## config.mk

```make
export PLATFORM = asap7
export DESIGN_NAME = tdm_demux
export DESIGN_NICKNAME = d
export VERILOG_FILES = /design/src/rtl/tdm_demux.sv
export SDC_FILE = /design/constraint.sdc
export NUM_CORES = 1
export LEC_CHECK = 0
export BUFFER_PORTS_ARGS = -buffer_cell BUFx2_ASAP7_75t_R
export CORE_AREA = 1 1 5.1 5.3
export CORNER = BC
export CTS_CLUSTER_SIZE = 24
export DETAILED_ROUTE_END_ITERATION = 16
export DIE_AREA = 0 0 6.1 6.3
export PLACE_DENSITY = 0.53
export SETUP_SLACK_MARGIN = 2.0
export SLEW_MARGIN = 20
export SYNTH_ARGS = -nofsm -noshare
export SYNTH_HDL_FRONTEND = slang
export SYNTH_SLANG_ARGS = --single-unit
```

## constraint.sdc

```tcl
# times in ps, capacitances in fF
create_clock -name clk -period 195 [get_ports clk]
set_clock_uncertainty 5 [all_clocks]
set_input_delay 19.5 -clock clk [delete_from_list [all_inputs] [get_ports clk]]
set_output_delay 19.5 -clock clk [all_outputs]
set_load 1 [all_outputs]
```

## src/rtl/tdm_demux.sv

```systemverilog
/*==============================================================================
 * Module   : tdm_demux
 * Function : TDM link receiver. Hunts for frame sync, collects SLOTS slots of
 *            WIDTH bits into a shadow buffer and publishes the whole frame at
 *            once. Optional macro TDM_DEMUX_FRAME_CNT_EN adds an 8-bit
 *            frame counter output.
 * Revision : 1.0  initial release
 *============================================================================*/
`default_nettype none

module tdm_demux #(
    parameter int WIDTH = 1,
    parameter int SLOTS = 2
) (
    input  logic                     clk,
    input  logic                     rst,
    input  logic [WIDTH-1:0]         din,
    input  logic                     din_valid,
    input  logic                     frame_sync,
    output logic [SLOTS*WIDTH-1:0]   dout,
    output logic                     frame_valid,
    output logic                     locked,
`ifdef TDM_DEMUX_FRAME_CNT_EN
    output logic                     sync_err,
    output logic [7:0]               frame_cnt
`else
    output logic                     sync_err
`endif
);

    localparam int            C_CW   = $clog2(SLOTS);
    localparam logic [C_CW-1:0] C_LAST = C_CW'(SLOTS - 1);

    typedef enum logic [0:0] {
        ST_HUNT   = 1'b0,
        ST_LOCKED = 1'b1
    } state_t;

    state_t                   r_state;
    state_t                   w_state_next;
    logic [C_CW-1:0]          r_cnt;
    logic [C_CW-1:0]          w_cnt_next;
    logic [C_CW-1:0]          w_wr_idx;
    logic [SLOTS*WIDTH-1:0]   r_shadow;
    logic [SLOTS*WIDTH-1:0]   w_shadow_next;
    logic [SLOTS*WIDTH-1:0]   r_dout;
    logic                     r_frame_valid;
    logic                     r_sync_err;
    logic                     w_wr_en;
    logic                     w_wr_slot0;
    logic                     w_frame_done;
    logic                     w_err;

    always_comb begin
        w_state_next = r_state;
        w_cnt_next   = r_cnt;
        w_wr_en      = 1'b0;
        w_wr_slot0   = 1'b0;
        w_frame_done = 1'b0;
        w_err        = 1'b0;
        if (din_valid) begin
            case (r_state)
                ST_HUNT: begin
                    if (frame_sync) begin
                        w_wr_en      = 1'b1;
                        w_wr_slot0   = 1'b1;
                        w_cnt_next   = C_CW'(1);
                        w_state_next = ST_LOCKED;
                    end
                end
                ST_LOCKED: begin
                    if (frame_sync) begin
                        // An early sync restarts the frame; the partial one is dropped
                        w_wr_en    = 1'b1;
                        w_wr_slot0 = 1'b1;
                        w_cnt_next = C_CW'(1);
                        w_err      = (r_cnt != '0);
                    end else if (r_cnt == '0) begin
                        w_err        = 1'b1;
                        w_state_next = ST_HUNT;
                    end else begin
                        w_wr_en = 1'b1;
                        if (r_cnt == C_LAST) begin
                            w_frame_done = 1'b1;
                            w_cnt_next   = '0;
                        end else begin
                            w_cnt_next = r_cnt + C_CW'(1);
                        end
                    end
                end
                default: w_state_next = ST_HUNT;
            endcase
        end
    end

    assign w_wr_idx = w_wr_slot0 ? '0 : r_cnt;

    // Shadow image including the current beat, so the last slot reaches dout in the same edge
    for (genvar k = 0; k < SLOTS; k++) begin : g_slot
        assign w_shadow_next[k*WIDTH +: WIDTH] =
            (w_wr_en && (w_wr_idx == C_CW'(k))) ? din : r_shadow[k*WIDTH +: WIDTH];
    end

    always_ff @(posedge clk or posedge rst) begin
        if (rst) begin
            r_state       <= ST_HUNT;
            r_cnt         <= '0;
            r_shadow      <= '0;
            r_dout        <= '0;
            r_frame_valid <= 1'b0;
            r_sync_err    <= 1'b0;
        end else begin
            r_state       <= w_state_next;
            r_cnt         <= w_cnt_next;
            r_shadow      <= w_shadow_next;
            if (w_frame_done) begin
                r_dout <= w_shadow_next;
            end
            r_frame_valid <= w_frame_done;
            r_sync_err    <= w_err;
        end
    end

    assign dout        = r_dout;
    assign frame_valid = r_frame_valid;
    assign locked      = (r_state == ST_LOCKED);
    assign sync_err    = r_sync_err;

`ifdef TDM_DEMUX_FRAME_CNT_EN
    logic [7:0] r_frame_cnt;

    always_ff @(posedge clk or posedge rst) begin
        if (rst) begin
            r_frame_cnt <= 8'd0;
        end else if (w_frame_done) begin
            r_frame_cnt <= r_frame_cnt + 8'd1;
        end
    end

    assign frame_cnt = r_frame_cnt;
`endif

endmodule

`default_nettype wire
```

==> Yosys cells after proc, flatten, opt, wreduce, memory -nomap -nowiden <==
Cells that the tools add are included.
{ "op_classes": {"n_mux": 18, "n_reduce_logical": 3, "n_eq_ne": 1, "bitwise_logic": 2} }
{ "op_table": {"columns": ["operator", "count"], "rows": [
  ["two-way mux 1 bit", 16],
  ["one-hot mux 1 bit (2 select lines)", 2],
  ["logical AND 1 bit", 2],
  ["!= test 2 bit, second input constant", 1],
  ["NOT 1 bit", 2],
  ["AND reduction 2 bit", 1]
]} }
{ "totals": {"inputBits": 5, "output_inout_bits": 5, "word_cells": 30, "ff_bits": 8} }

==> Logic depth before layout (Yosys ltp) <==
Gate-level depths: netlist of the first run.
{ "logic_depth": {"ltp_word": 6, "mapped_depth": 4, "mapped_depth_nobuf": 3} }

==> Least setup slack after synthesis of the first run <==
Ideal clock, no wire load.
{ "synth_timing": {"path_type": "flip-flop to flip-flop", "from": "register r_state, in the netlist locked", "to": "register r_frame_valid, in the netlist frame_valid", "setup_slack_ps": 76.9, "required_time_ps": 175.4, "stages_incl_launch_ff": 4, "arrival_time_ps": 98.5, "setup_time_ps": 14.6, "period_less_slack_ps": 118.1, "path_cell_list": "DFFASRHQNx1 -> INVx4 -> AND4x1 -> BUFx6f"} }
{ "synth_between": {"elab_chain_len": 2} }
{ "synth_lines": {"columns": ["item", "line_no", "rtl"], "rows": [
  ["start, declared", "39", "state_t r_state;"],
  ["start signal, assigned", "113", "r_state <= w_state_next;"],
  ["two-way mux 1 bit", "62", "case (r_state)"],
  ["two-way mux 1 bit", "61", "if (din_valid) begin"],
  ["named net w_frame_done", "51", "logic w_frame_done;"],
  ["end signal, assigned", "119", "r_frame_valid <= w_frame_done;"],
  ["end, declared", "47", "logic r_frame_valid;"]
]} }
The timed path passes the listed nets, and every way through them passes these cells.
A chain may end at the register's enable or synchronous reset.

==> Worst setup path in the final report of the first run <==
{ "layout_timing": {"from": "register r_state, in the netlist locked", "to": "output locked"} }
{ "layout_lines": {"columns": ["item", "line_no", "rtl"], "rows": [
  ["end, declared", "22", "output logic locked,"]
]} }
No word-level cell between the ends.

==> results of run 1 <==
layout by cell type, fill, tap and decap left out:
cell type | Yosys | final
OA21x2 | 1 | 1
XOR2x2 | 1 | 1
BUFx2 | 0 | 14
OR5x1 | 2 | 2
DFFASRHQNx1 | 7 | 7
OAI21x1 | 2 | 2
AND3x1 | 1 | 1
AO21x1 | 2 | 2
NAND2x1 | 4 | 4
TIEHIx1 | 1 | 7
INVx4 | 1 | 1
AND4x1 | 1 | 1
INVx1 | 9 | 9
stage by stage:
step	hold slack (ps)	total power (µW)	setup WS [ps]	area [µm²]	instances
CTS	2.22	159	64.1	6.78	82
floorplan	11.9	98.5	76.9	5.03	39
global placement	23.0	113	77.6	6.42	77
global route	1.94	164	62.2	6.78	82
detailed placement	22.8	113	77.8	6.42	77
finish	2.76	158	64.4	6.78	82
final cells by class:
cell class / instances / area (µm²)
Multi-Input combinational cell: 14 / 1.44
Sequential cell: 7 / 2.65
Fill cell: 86 / 9.62
Timing Repair Buffer: 10 / 0.729
Inverter: 10 / 0.481
Tap cell: 30 / 0.875
Clock buffer: 4 / 0.292
Tie cell: 7 / 0.306
layer usage:
| layer | share of wire, % | up-vias | wire length [µm] | track usage, % |
|---|---|---|---|---|
| M7 | 0 | - | 0 | 0 |
| M4 | 15 | 5 | 10 | 3.33 |
| M1 | - | 131 | - | - |
| M6 | 0 | 0 | 0 | 0 |
| M5 | 4.5 | 0 | 3 | 1.20 |
| M3 | 44 | 13 | 29 | 4.39 |
| M2 | 35 | 163 | 23 | 4.27 |
state kept, by name, indices dropped and copies added, names as in the netlist:
| name | count |
|---|---|
| sync_err | 1 |
| locked | 1 |
| frame_valid | 1 |
| r_shadow | 1 |
| dout | 2 |
| r_cnt | 1 |
how the worst max path moves through the flow:
| stage | cells after the start | endpoint | slack [ps] | startpoint |
|---|---|---|---|---|
| 6_report | 2 | locked | 64 | locked$_DFFE_PP0P_ |
| 5_1_grt | 2 | locked | 62 | locked$_DFFE_PP0P_ |
| 4_1_cts | 2 | locked | 64 | locked$_DFFE_PP0P_ |
| 3_5_place_dp | 2 | sync_err$_DFF_PP0_ | 78 | r_cnt$_DFFE_PP0P_ |
| 3_3_place_gp | 2 | sync_err$_DFF_PP0_ | 78 | r_cnt$_DFFE_PP0P_ |
| 2_1_floorplan | 3 | frame_valid$_DFF_PP0_ | 77 | locked$_DFFE_PP0P_ |
cells by family (layout without fill, tap and decap cells):
logic type,after synthesis,after routing,share of synthesized area (%)
buffers and inverters,11,24,13.1
AND/OR/NAND/NOR,8,8,16.2
flip-flops,7,7,55.7
AO/OA/AOI/OAI,5,5,10.7
other,1,7,0.917
XOR/XNOR,1,1,3.36
where the power goes:
| group | switching [µW] | internal (µW) |
|---|---|---|
| clock | 19.0 | 27.0 |
| sequential | 10.6 | 60.8 |
| combinational | 18.5 | 21.9 |
| total | 48.1 | 110 |
worst register-to-register path, stage by stage, from the launching register on:
cell	delay [ps]
DFFASRHQNx1	54
XOR2x2	30
AND3x1	17
==> key figures, run 1 <==
Status
  • Status: completed

Place
  • IO buf count: 9
  • Post-DP HPWL: around 55 µm
  • Routability cong.: 0.470

CTS
  • Clk Latency, worst-skew pair: roughly 27 ps
  • Clock transition at path regs: 11 ps
  • Root Buffer: BUFx2
  • Clk sinks: 7
  • Num CTS Buffers: 3
  • Setup Fix Bufs, Post-CTS: 0
  • CTS H-tree depth: 1
  • Hold_buf cts: 1
  • CTS tree: done
  • Clk buf depth: 2
  • # resized after CTS: 0

Critical path
  • Slowest cell on crit path: DFFASRHQNx1
  • FF-to-FF End: sync_err$_DFF_PP0_
  • WP data arrival: around 110 ps
  • FF-to-FF setup slack: about 76 ps
  • Bufs and invs on worst path: 2
  • Launching element type of the critical path: flop
  • Critical Path Fanout Max: 4
  • CP top delay family: flip-flops
  • Data required, critical path: 171 ps
  • Setup CP Type: reg -> out
  • Crit end category: output pin
  • R2R cell count: 2
  • Crit-path max cell delay: 54 ps
  • RR Startpoint: r_cnt$_DFFE_PP0P_
  • Critical path, cell by cell: INVx4 > BUFx2

Synthesis
  • Area share of the largest cell type after synthesis: around 56%
  • FFs w/ async S/R, synth: between 90% and 100%
  • Most common cell in the synthesized netlist: INVx1
  • Post-synthesis instance area: between 4 and 5 µm²
  • Mean Syn Cell Area: roughly 0.14 µm²
  • Commonest cells in the netlist: INVx1 (9), DFFASRHQNx1 (7), NAND2x1 (4)
  • Ranking of synthesized cells by area: DFFASRHQNx1 (56%), INVx1 (8.3%), NAND2x1 (7.3%)
  • Syn. warnings: 1
  • Post-Syn Instances: 33
  • Most frequently used flop master after synthesis: DFFASRHQNx1
  • Post-synth top area cell: DFFASRHQNx1
  • Seq/Total Area, Yosys: 55.7%
  • #FFs+latches synth: 7
  • Yosys cell types: 13

Timing
  • Tcrit/Tclk final: 67.0%
  • Setup violators final: 0
  • TNS Setup: 0 ps
  • Fin. max-slew vios: 0
  • Fin. Hold Viols: 0
  • Fmax: 7660 MHz
  • RSZ-0062 raised after global routing: no
  • Min cycle time layout: 131 ps
  • Max-slew headroom: around 87%
  • Worst-Margin Slew: between 40 and 50 ps

Detailed routing
  • Antenna viol nets, final: 0
  • DR WL/cell: ~0.80 µm
  • Via Count: roughly 310
  • Final WL: roughly 66 µm
  • DRC viols: 0
  • Detailed Route Iter0 Violations: 0
  • Drt pass-1 iters: 1
  • Vias per cell: approximately 3.8

Layout
  • Area added between synthesis and finish: 42.2%
  • Layout net count: just under 60
  • ANT cells: 0
  • Layout cell share with drive strength beyond 1: 32.7%
  • Post-Route Utilization: between 40% and 50%

Floorplan
  • Starting density of the core: 29.1%
  • Row count: 15
  • Io pins: 10
  • Core Region: 16.4 µm²
  • Die ar.: 38.4 µm²
  • Die Ht: 6.30 µm
  • Die X: 6.10 µm

Global routing
  • Gr usage total: approximately 2.6%
  • First-pass GRT wire length: 121 µm
  • Gr ovfl total: 0
  • Pin count of the biggest net entering global routing: 8
  • Vias in the first global route: 340

Hold path
  • Hold Startpoint: din_valid
  • Hold Path Cell Cnt: 2
  • Hold endpoint: sync_err$_DFF_PP0_
  • Hold Path Class: in -> reg

Run
  • # Max-Cap Violations: 0

Power and ir drop
  • P per Cell Area: about 23,000 mW/mm²
  • Maximum VDD drop: roughly 5.6 mV
  • Leak: ~0.0026 µW
(Power assumes the default switching activity.)
==> run 2: changes to the inputs <==
--- a/config.mk
+++ b/config.mk
@@ -11,7 +11,7 @@
 export CTS_CLUSTER_SIZE = 24
 export DETAILED_ROUTE_END_ITERATION = 16
 export DIE_AREA = 0 0 6.1 6.3
-export PLACE_DENSITY = 0.53
+export PLACE_DENSITY = 0.54
 export SETUP_SLACK_MARGIN = 2.0
 export SLEW_MARGIN = 20
 export SYNTH_ARGS = -nofsm -noshare
==> constraint.sdc (replaced) <==
# times in ps, capacitances in fF
create_clock -name clk -period 110 [get_ports clk]
set_clock_uncertainty 5 [all_clocks]
set_input_delay 11 -clock clk [delete_from_list [all_inputs] [get_ports clk]]
set_output_delay 11 -clock clk [all_outputs]
set_load 1 [all_outputs]
==> run 2 against run 1 <==
Against the previous run: the flow now finishes with violations (setup timing); wire length rose by 21%; sequential cell count did not move; utilization rose by 4.7 points; critical endpoint unchanged.
==> key figures, run 2 (synthesis results as in run 1) <==
Status
  • Status: finished, violations left (was completed)
  • Failing checks: setup timing

Layout
  • Max reg flops: 2 (unchanged)
  • Layout net count: 66 (was 58)
  • Multi-input logic area: 1.46 µm² (was 1.44 µm²)
  • Fillers: 95 (was 86)
  • Commonest cells after routing, fill and taps aside: BUFx2 (14), INVx1 (9), DFFASRHQNx1 (7), TIEHIx1 (7), BUFx3 (7) (was BUFx2 (14), INVx1 (9), DFFASRHQNx1 (7), TIEHIx1 (7), NAND2x1 (4))
  • Commonest non-fill, non-tap cell in the layout: BUFx2 (unchanged)
  • Area added between synthesis and finish: 58.4% (was 42.2%)
  • Layout cell share with drive strength beyond 1: 43.3% (was 32.7%)
  • Register Area: 2.65 µm² (unchanged)
  • ANT cells: 0 (unchanged)
  • Post-Route Utilization: 46.0% (was 41.3%)
  • Post-route insts no fill: 90 (was 82)

Critical path
  • FF-to-FF setup slack: -9 ps (was 76 ps)
  • R2R cell count: 2 (unchanged)
  • Launching element type of the critical path: flop (unchanged)
  • Critical Path Fanout Max: 4 (unchanged)
  • FF-to-FF End: sync_err$_DFF_PP0_ (unchanged)
  • RR Startpoint: r_cnt$_DFFE_PP0P_ (unchanged)
  • WP data arrival: 105 ps (was 106 ps)
  • Setup CP Type: reg -> out (unchanged)
  • Crit end category: output pin (unchanged)
  • Data required, critical path: 94 ps (was 171 ps)

Detailed routing
  • Highest routed layer: M5 (unchanged)
  • DR WL/cell: 0.889 µm (was 0.805 µm)
  • DRC viols: 0 (unchanged)
  • Via Count: 362 (was 312)
  • M2 Wirelength: 30 µm (was 23 µm)
  • Final WL: 80 µm (was 66 µm)
  • Antenna viol nets, final: 0 (unchanged)
  • M4 wire len: 9 µm (was 10 µm)
  • Detailed Route Iter0 Violations: 0 (unchanged)
  • Drt pass-1 iters: 1 (unchanged)
  • M3 Wirelength: 35 µm (was 29 µm)
  • Vias per cell: 4.02 (was 3.80)

Run
  • # Max-Cap Violations: 0 (unchanged)

Timing
  • Setup violators final: 6 (was 0)
  • Fin Hold WS: 3.90 ps (was 2.76 ps)
  • Min cycle time layout: 121 ps
  • Tcrit/Tclk final: 110%
  • Fin. max-slew vios: 0 (unchanged)
  • Fmax: between 8000 and 9000 MHz
  • TNS Setup: -49.0 ps (was 0 ps)
  • Fin. Hold Viols: 0 (unchanged)
  • Max-slew headroom: 86.3% (was 86.7%)
  • Setup ws final: -10.9 ps (was 64.4 ps)
  • Worst-Margin Slew: 43.7 ps (was 42.6 ps)
  • RSZ-0062 raised after global routing: yes (was no)

CTS
  • Num CTS Buffers: 3 (unchanged)
  • CTS H-tree depth: 1 (unchanged)
  • Clk Latency, worst-skew pair: 27 ps (about the same)
  • CTS tree: done (unchanged)
  • Root Buffer: BUFx2 (unchanged)
  • Clock transition at path regs: 11 ps (about the same)
  • Clk buf depth: 2 (unchanged)
  • Clk sinks: 7 (unchanged)

Hold path
  • Hold endpoint: frame_valid$_DFF_PP0_ (was sync_err$_DFF_PP0_)
  • Hold Path Class: in -> reg (unchanged)
  • Hold Path Cell Cnt: 3 (was 2)
  • Hold Startpoint: frame_sync (was din_valid)

Global routing
  • Gr usage total: 3.07% (was 2.60%)
  • First-pass GRT wire length: 138 µm (was 121 µm)
  • Vias in the first global route: 357 (was 340)
  • Pin count of the biggest net entering global routing: 8 (unchanged)
  • Gr ovfl total: 0 (unchanged)

Power and ir drop
  • Leak: 0.00326 µW (was 0.00261 µW)
  • P per Cell Area: 42,800 mW/mm² (was 23,300 mW/mm²)
  • Maximum VDD drop: 9.94 mV (was 5.61 mV)

Place
  • Cell Count Post-Placement: 78 (was 77)
  • Post-DP HPWL: 56.7 µm (was 55.2 µm)
  • Routability cong.: 0.460 (was 0.470)
  • Pre-CTS setup slack: -7.24 ps (was 77.8 ps)
  • IO buf count: 9 (unchanged)

Floorplan
  • Die ar.: 38.4 µm² (unchanged)
  • Io pins: 10 (unchanged)
  • Die Ht: 6.30 µm (unchanged)
  • Starting density of the core: 29.1% (unchanged)
  • Core Region: 16.4 µm² (unchanged)
  • Row count: 15 (unchanged)
  • Die X: 6.10 µm (unchanged)
-- run 2: cell count changes in the layout (fill, tap and decap cells not counted), sizes merged --
cell  previous run  this run
BUF             14        22
-- run 2: worst max path at each step --
stage | to | cells after the start | start
floorplan | frame_valid$_DFF_PP0_ | 3 | locked$_DFFE_PP0P_
CTS | locked | 2 | locked$_DFFE_PP0P_
detailed placement | sync_err$_DFF_PP0_ | 2 | r_cnt$_DFFE_PP0P_
global route | locked | 2 | locked$_DFFE_PP0P_
global placement | sync_err$_DFF_PP0_ | 2 | r_cnt$_DFFE_PP0P_
finish | locked | 2 | locked$_DFFE_PP0P_
-- run 2: per-layer routing --
metal  global-route usage [%]  vias up
M4                       2.87        9
M3                       4.96       21
M5                       2.07        0
M2                       5.60      185
M1                          -      147
M6                          0        0
M7                          0        -
-- run 2: layout make-up --
class	count	area share, %
timing repair buffer	18	19.7
clock buffer	4	3.86
inverter	10	6.37
multi-input combinational	14	19.3
tie	7	4.05
sequential	7	35.1
tap	30	11.6
-- run 2: repair_timing --
item	CTS	global route
gates resized for setup	1	4
endpoints found under the hold margin	9	0
hold buffers	4	0
cloned	0	0
setup endpoints to repair	7	8
setup buffers	3	1
-- run 2: stage by stage --
stage	power, µW	instance area, µm²
5_1_grt	337	7.55
4_1_cts	310	7.36
6_report	323	7.55
3_5_place_dp	202	6.50
2_1_floorplan	175	5.03
3_3_place_gp	202	6.50
-- run 2: worst max-delay path, cell delays in order (launching register included) --
cell and delay (ps):
DFFASRHQNx1 54, INVx4 11, BUFx6f 12
-- run 2: where the power goes --
group | internal (µW) | switching (µW) | total, µW | leakage [µW]
clock network | 47.8 | 35.2 | 83.1 | 0.000174
registers | 108 | 15.9 | 124 | 0.000806
logic | 72.7 | 43.8 | 117 | 0.00228
total | 228 | 94.9 | 323 | 0.00326
==> run 3: changes to the inputs <==
--- a/config.mk
+++ b/config.mk
@@ -11,7 +11,8 @@
 export CTS_CLUSTER_SIZE = 24
 export DETAILED_ROUTE_END_ITERATION = 16
 export DIE_AREA = 0 0 6.1 6.3
-export PLACE_DENSITY = 0.54
+export PLACE_DENSITY = 0.53
+export RECOVER_POWER = 50
 export SETUP_SLACK_MARGIN = 2.0
 export SLEW_MARGIN = 20
 export SYNTH_ARGS = -nofsm -noshare
==> constraint.sdc (replaced) <==
# times in ps, capacitances in fF
create_clock -name clk -period 150 [get_ports clk]
set_clock_uncertainty 5 [all_clocks]
set_input_delay 15 -clock clk [delete_from_list [all_inputs] [get_ports clk]]
set_output_delay 15 -clock clk [all_outputs]
set_load 1 [all_outputs]
==> run 3 against run 2 <==
Against the previous run: the flow now finishes without violations; count of clock-buffer cells in the layout stayed put; setup slack improved by 34 ps; final cell count shrank 6.7%; wire length fell by 19%; via count fell by 9.9%; clock power shrank 28%; first-iteration DRC count did not move; sequential cell count unchanged; critical path depth stayed put; utilization down 3.8 points; design area shrank 8.3%.
==> key figures, run 3 (synthesis results as in run 1) <==
Layout
  • Area added between synthesis and finish: 45.2% (was 58.4%)
  • Register Area: 2.65 µm² (unchanged)
  • Post-Route Utilization: 42.2% (was 46.0%)
  • Fillers: 84 (was 95)
  • Layout cell share with drive strength beyond 1: 35.2% (was 43.3%)
  • Multi-input logic area: 1.44 µm² (was 1.46 µm²)
  • Layout net count: 60 (was 66)
  • Max reg flops: 2 (unchanged)
  • Commonest non-fill, non-tap cell in the layout: BUFx2 (unchanged)
  • ANT cells: 0 (unchanged)
  • Commonest cells after routing, fill and taps aside: BUFx2 (16), INVx1 (9), DFFASRHQNx1 (7), TIEHIx1 (7), NAND2x1 (4) (was BUFx2 (14), INVx1 (9), DFFASRHQNx1 (7), TIEHIx1 (7), BUFx3 (7))

Timing
  • Fin. max-slew vios: 0 (unchanged)
  • Fin. Hold Viols: 0 (unchanged)
  • Setup violators final: 0 (was 6)
  • Max-slew headroom: 86.6% (was 86.3%)
  • RSZ-0062 raised after global routing: no (was yes)
  • TNS Setup: 0 ps (was -49.0 ps)
  • Min cycle time layout: ~130 ps
  • Worst-Margin Slew: 43.0 ps (was 43.7 ps)
  • Tcrit/Tclk final: approximately 84%
  • Fmax: 7910 MHz

Run
  • # Max-Cap Violations: 0 (unchanged)

CTS
  • Hold_buf cts: 3 (was 4)
  • Clk buf depth: 2 (unchanged)
  • # resized after CTS: 0 (was 1)
  • Clk Latency, worst-skew pair: 27 ps (about the same)
  • Clk sinks: 7 (unchanged)
  • Root Buffer: BUFx2 (unchanged)
  • Num CTS Buffers: 3 (unchanged)
  • Setup Fix Bufs, Post-CTS: 0 (was 3)
  • Clock transition at path regs: 11 ps (about the same)
  • CTS tree: done (unchanged)
  • CTS H-tree depth: 1 (unchanged)

Power and ir drop
  • Leak: 0.00270 µW (was 0.00326 µW)
  • P per Cell Area: 29,800 mW/mm² (was 42,800 mW/mm²)
  • Maximum VDD drop: 7.76 mV (was 9.94 mV)

Detailed routing
  • Final WL: 65 µm (was 80 µm)
  • Vias per cell: 3.88 (was 4.02)
  • DRC viols: 0 (unchanged)
  • Antenna viol nets, final: 0 (unchanged)
  • Drt pass-1 iters: 1 (unchanged)
  • Detailed Route Iter0 Violations: 0 (unchanged)
  • DR WL/cell: 0.774 µm (was 0.889 µm)
  • Via Count: 326 (was 362)

Critical path
  • Critical path startpoint: locked$_DFFE_PP0P_ (unchanged)
  • Launching element type of the critical path: flop (unchanged)
  • RR Startpoint: r_cnt$_DFFE_PP0P_ (unchanged)
  • CP Capture Point: locked (unchanged)
  • Crit end category: output pin (unchanged)
  • R2R cell count: 2 (unchanged)
  • WP data arrival: 106 ps (was 105 ps)
  • FF-to-FF End: sync_err$_DFF_PP0_ (unchanged)
  • Setup CP Type: reg -> out (unchanged)
  • FF-to-FF setup slack: 31 ps (was -9 ps)
  • Data required, critical path: 130 ps (was 94 ps)
  • Critical Path Fanout Max: 4 (unchanged)

Place
  • Routability cong.: 0.470 (was 0.460)
  • IO buf count: 9 (unchanged)
  • Post-DP HPWL: 54.3 µm (was 56.7 µm)

Floorplan
  • Core Region: 16.4 µm² (unchanged)
  • Row count: 15 (unchanged)
  • Die Ht: 6.30 µm (unchanged)
  • Io pins: 10 (unchanged)
  • Die ar.: 38.4 µm² (unchanged)
  • Die X: 6.10 µm (unchanged)
  • Starting density of the core: 29.1% (unchanged)

Hold path
  • Hold Path Class: in -> async (was in -> reg)

Global routing
  • Gr usage total: 2.74% (was 3.07%)
  • Vias in the first global route: 341 (was 357)
  • First-pass GRT wire length: 123 µm (was 138 µm)
  • Pin count of the biggest net entering global routing: 8 (unchanged)
  • Gr ovfl total: 0 (unchanged)

Status
  • Status: completed (was finished, violations left)
## run 3: cell types whose count changed in the layout (fill, tap and decap cells not counted)
cell / delta
BUFx3: -7
BUFx2: +2
AND4x1: +1
AND4x2: -1
BUFx6f: -1
## run 3: area by class of cell
class	instances	area share (%)
Sequential cell	7	38.3
Multi-Input combinational cell	14	20.8
Timing Repair Buffer	12	12.6
Tap cell	30	12.6
Inverter	10	6.95
Tie cell	7	4.42
Clock buffer	4	4.21
## run 3: metrics by stage
step	cells	setup WS, ps	power (µW)	cell area, µm²	hold slack (ps)
3_5_place_dp	77	32.2	147	6.42	18.3
6_report	84	23.5	206	6.93	1.62
3_3_place_gp	77	32.6	147	6.42	18.5
4_1_cts	84	23.2	209	6.93	1.86
5_1_grt	84	20.5	215	6.93	2.37
2_1_floorplan	39	31.9	128	5.03	7.44
## run 3: where the power goes
| group | internal [µW] | total, µW | switching, µW |
|---|---|---|---|
| combinational | 29.3 | 53.4 | 24.1 |
| sequential | 79.1 | 92.8 | 13.7 |
| clock | 35.0 | 60.0 | 25.0 |
| total | 143 | 206 | 62.8 |
## run 3: per-layer routing
layer  track usage [%]  wire length, µm  part of all wire [%]
M2                4.37               23                    35
M3                4.48               28                    43
M4                3.33                9                    14
M5                1.74                4                   6.2
M6                   0                0                     0
M7                   0                0                     0
## run 3: worst min-delay path by stage
stage,start,cells after the start,endpoint
after floorplan,rst,1,dout[0]$_DFFE_PP0P_
after global placement,rst,2,sync_err$_DFF_PP0_
after detailed placement,rst,2,sync_err$_DFF_PP0_
after CTS,rst,3,sync_err$_DFF_PP0_
after global routing,rst,3,sync_err$_DFF_PP0_
final,rst,3,sync_err$_DFF_PP0_
## run 3: worst max-delay path, stage by stage (launching register included)
cell	delay (ps)
DFFASRHQNx1	54
INVx4	11
BUFx2	15
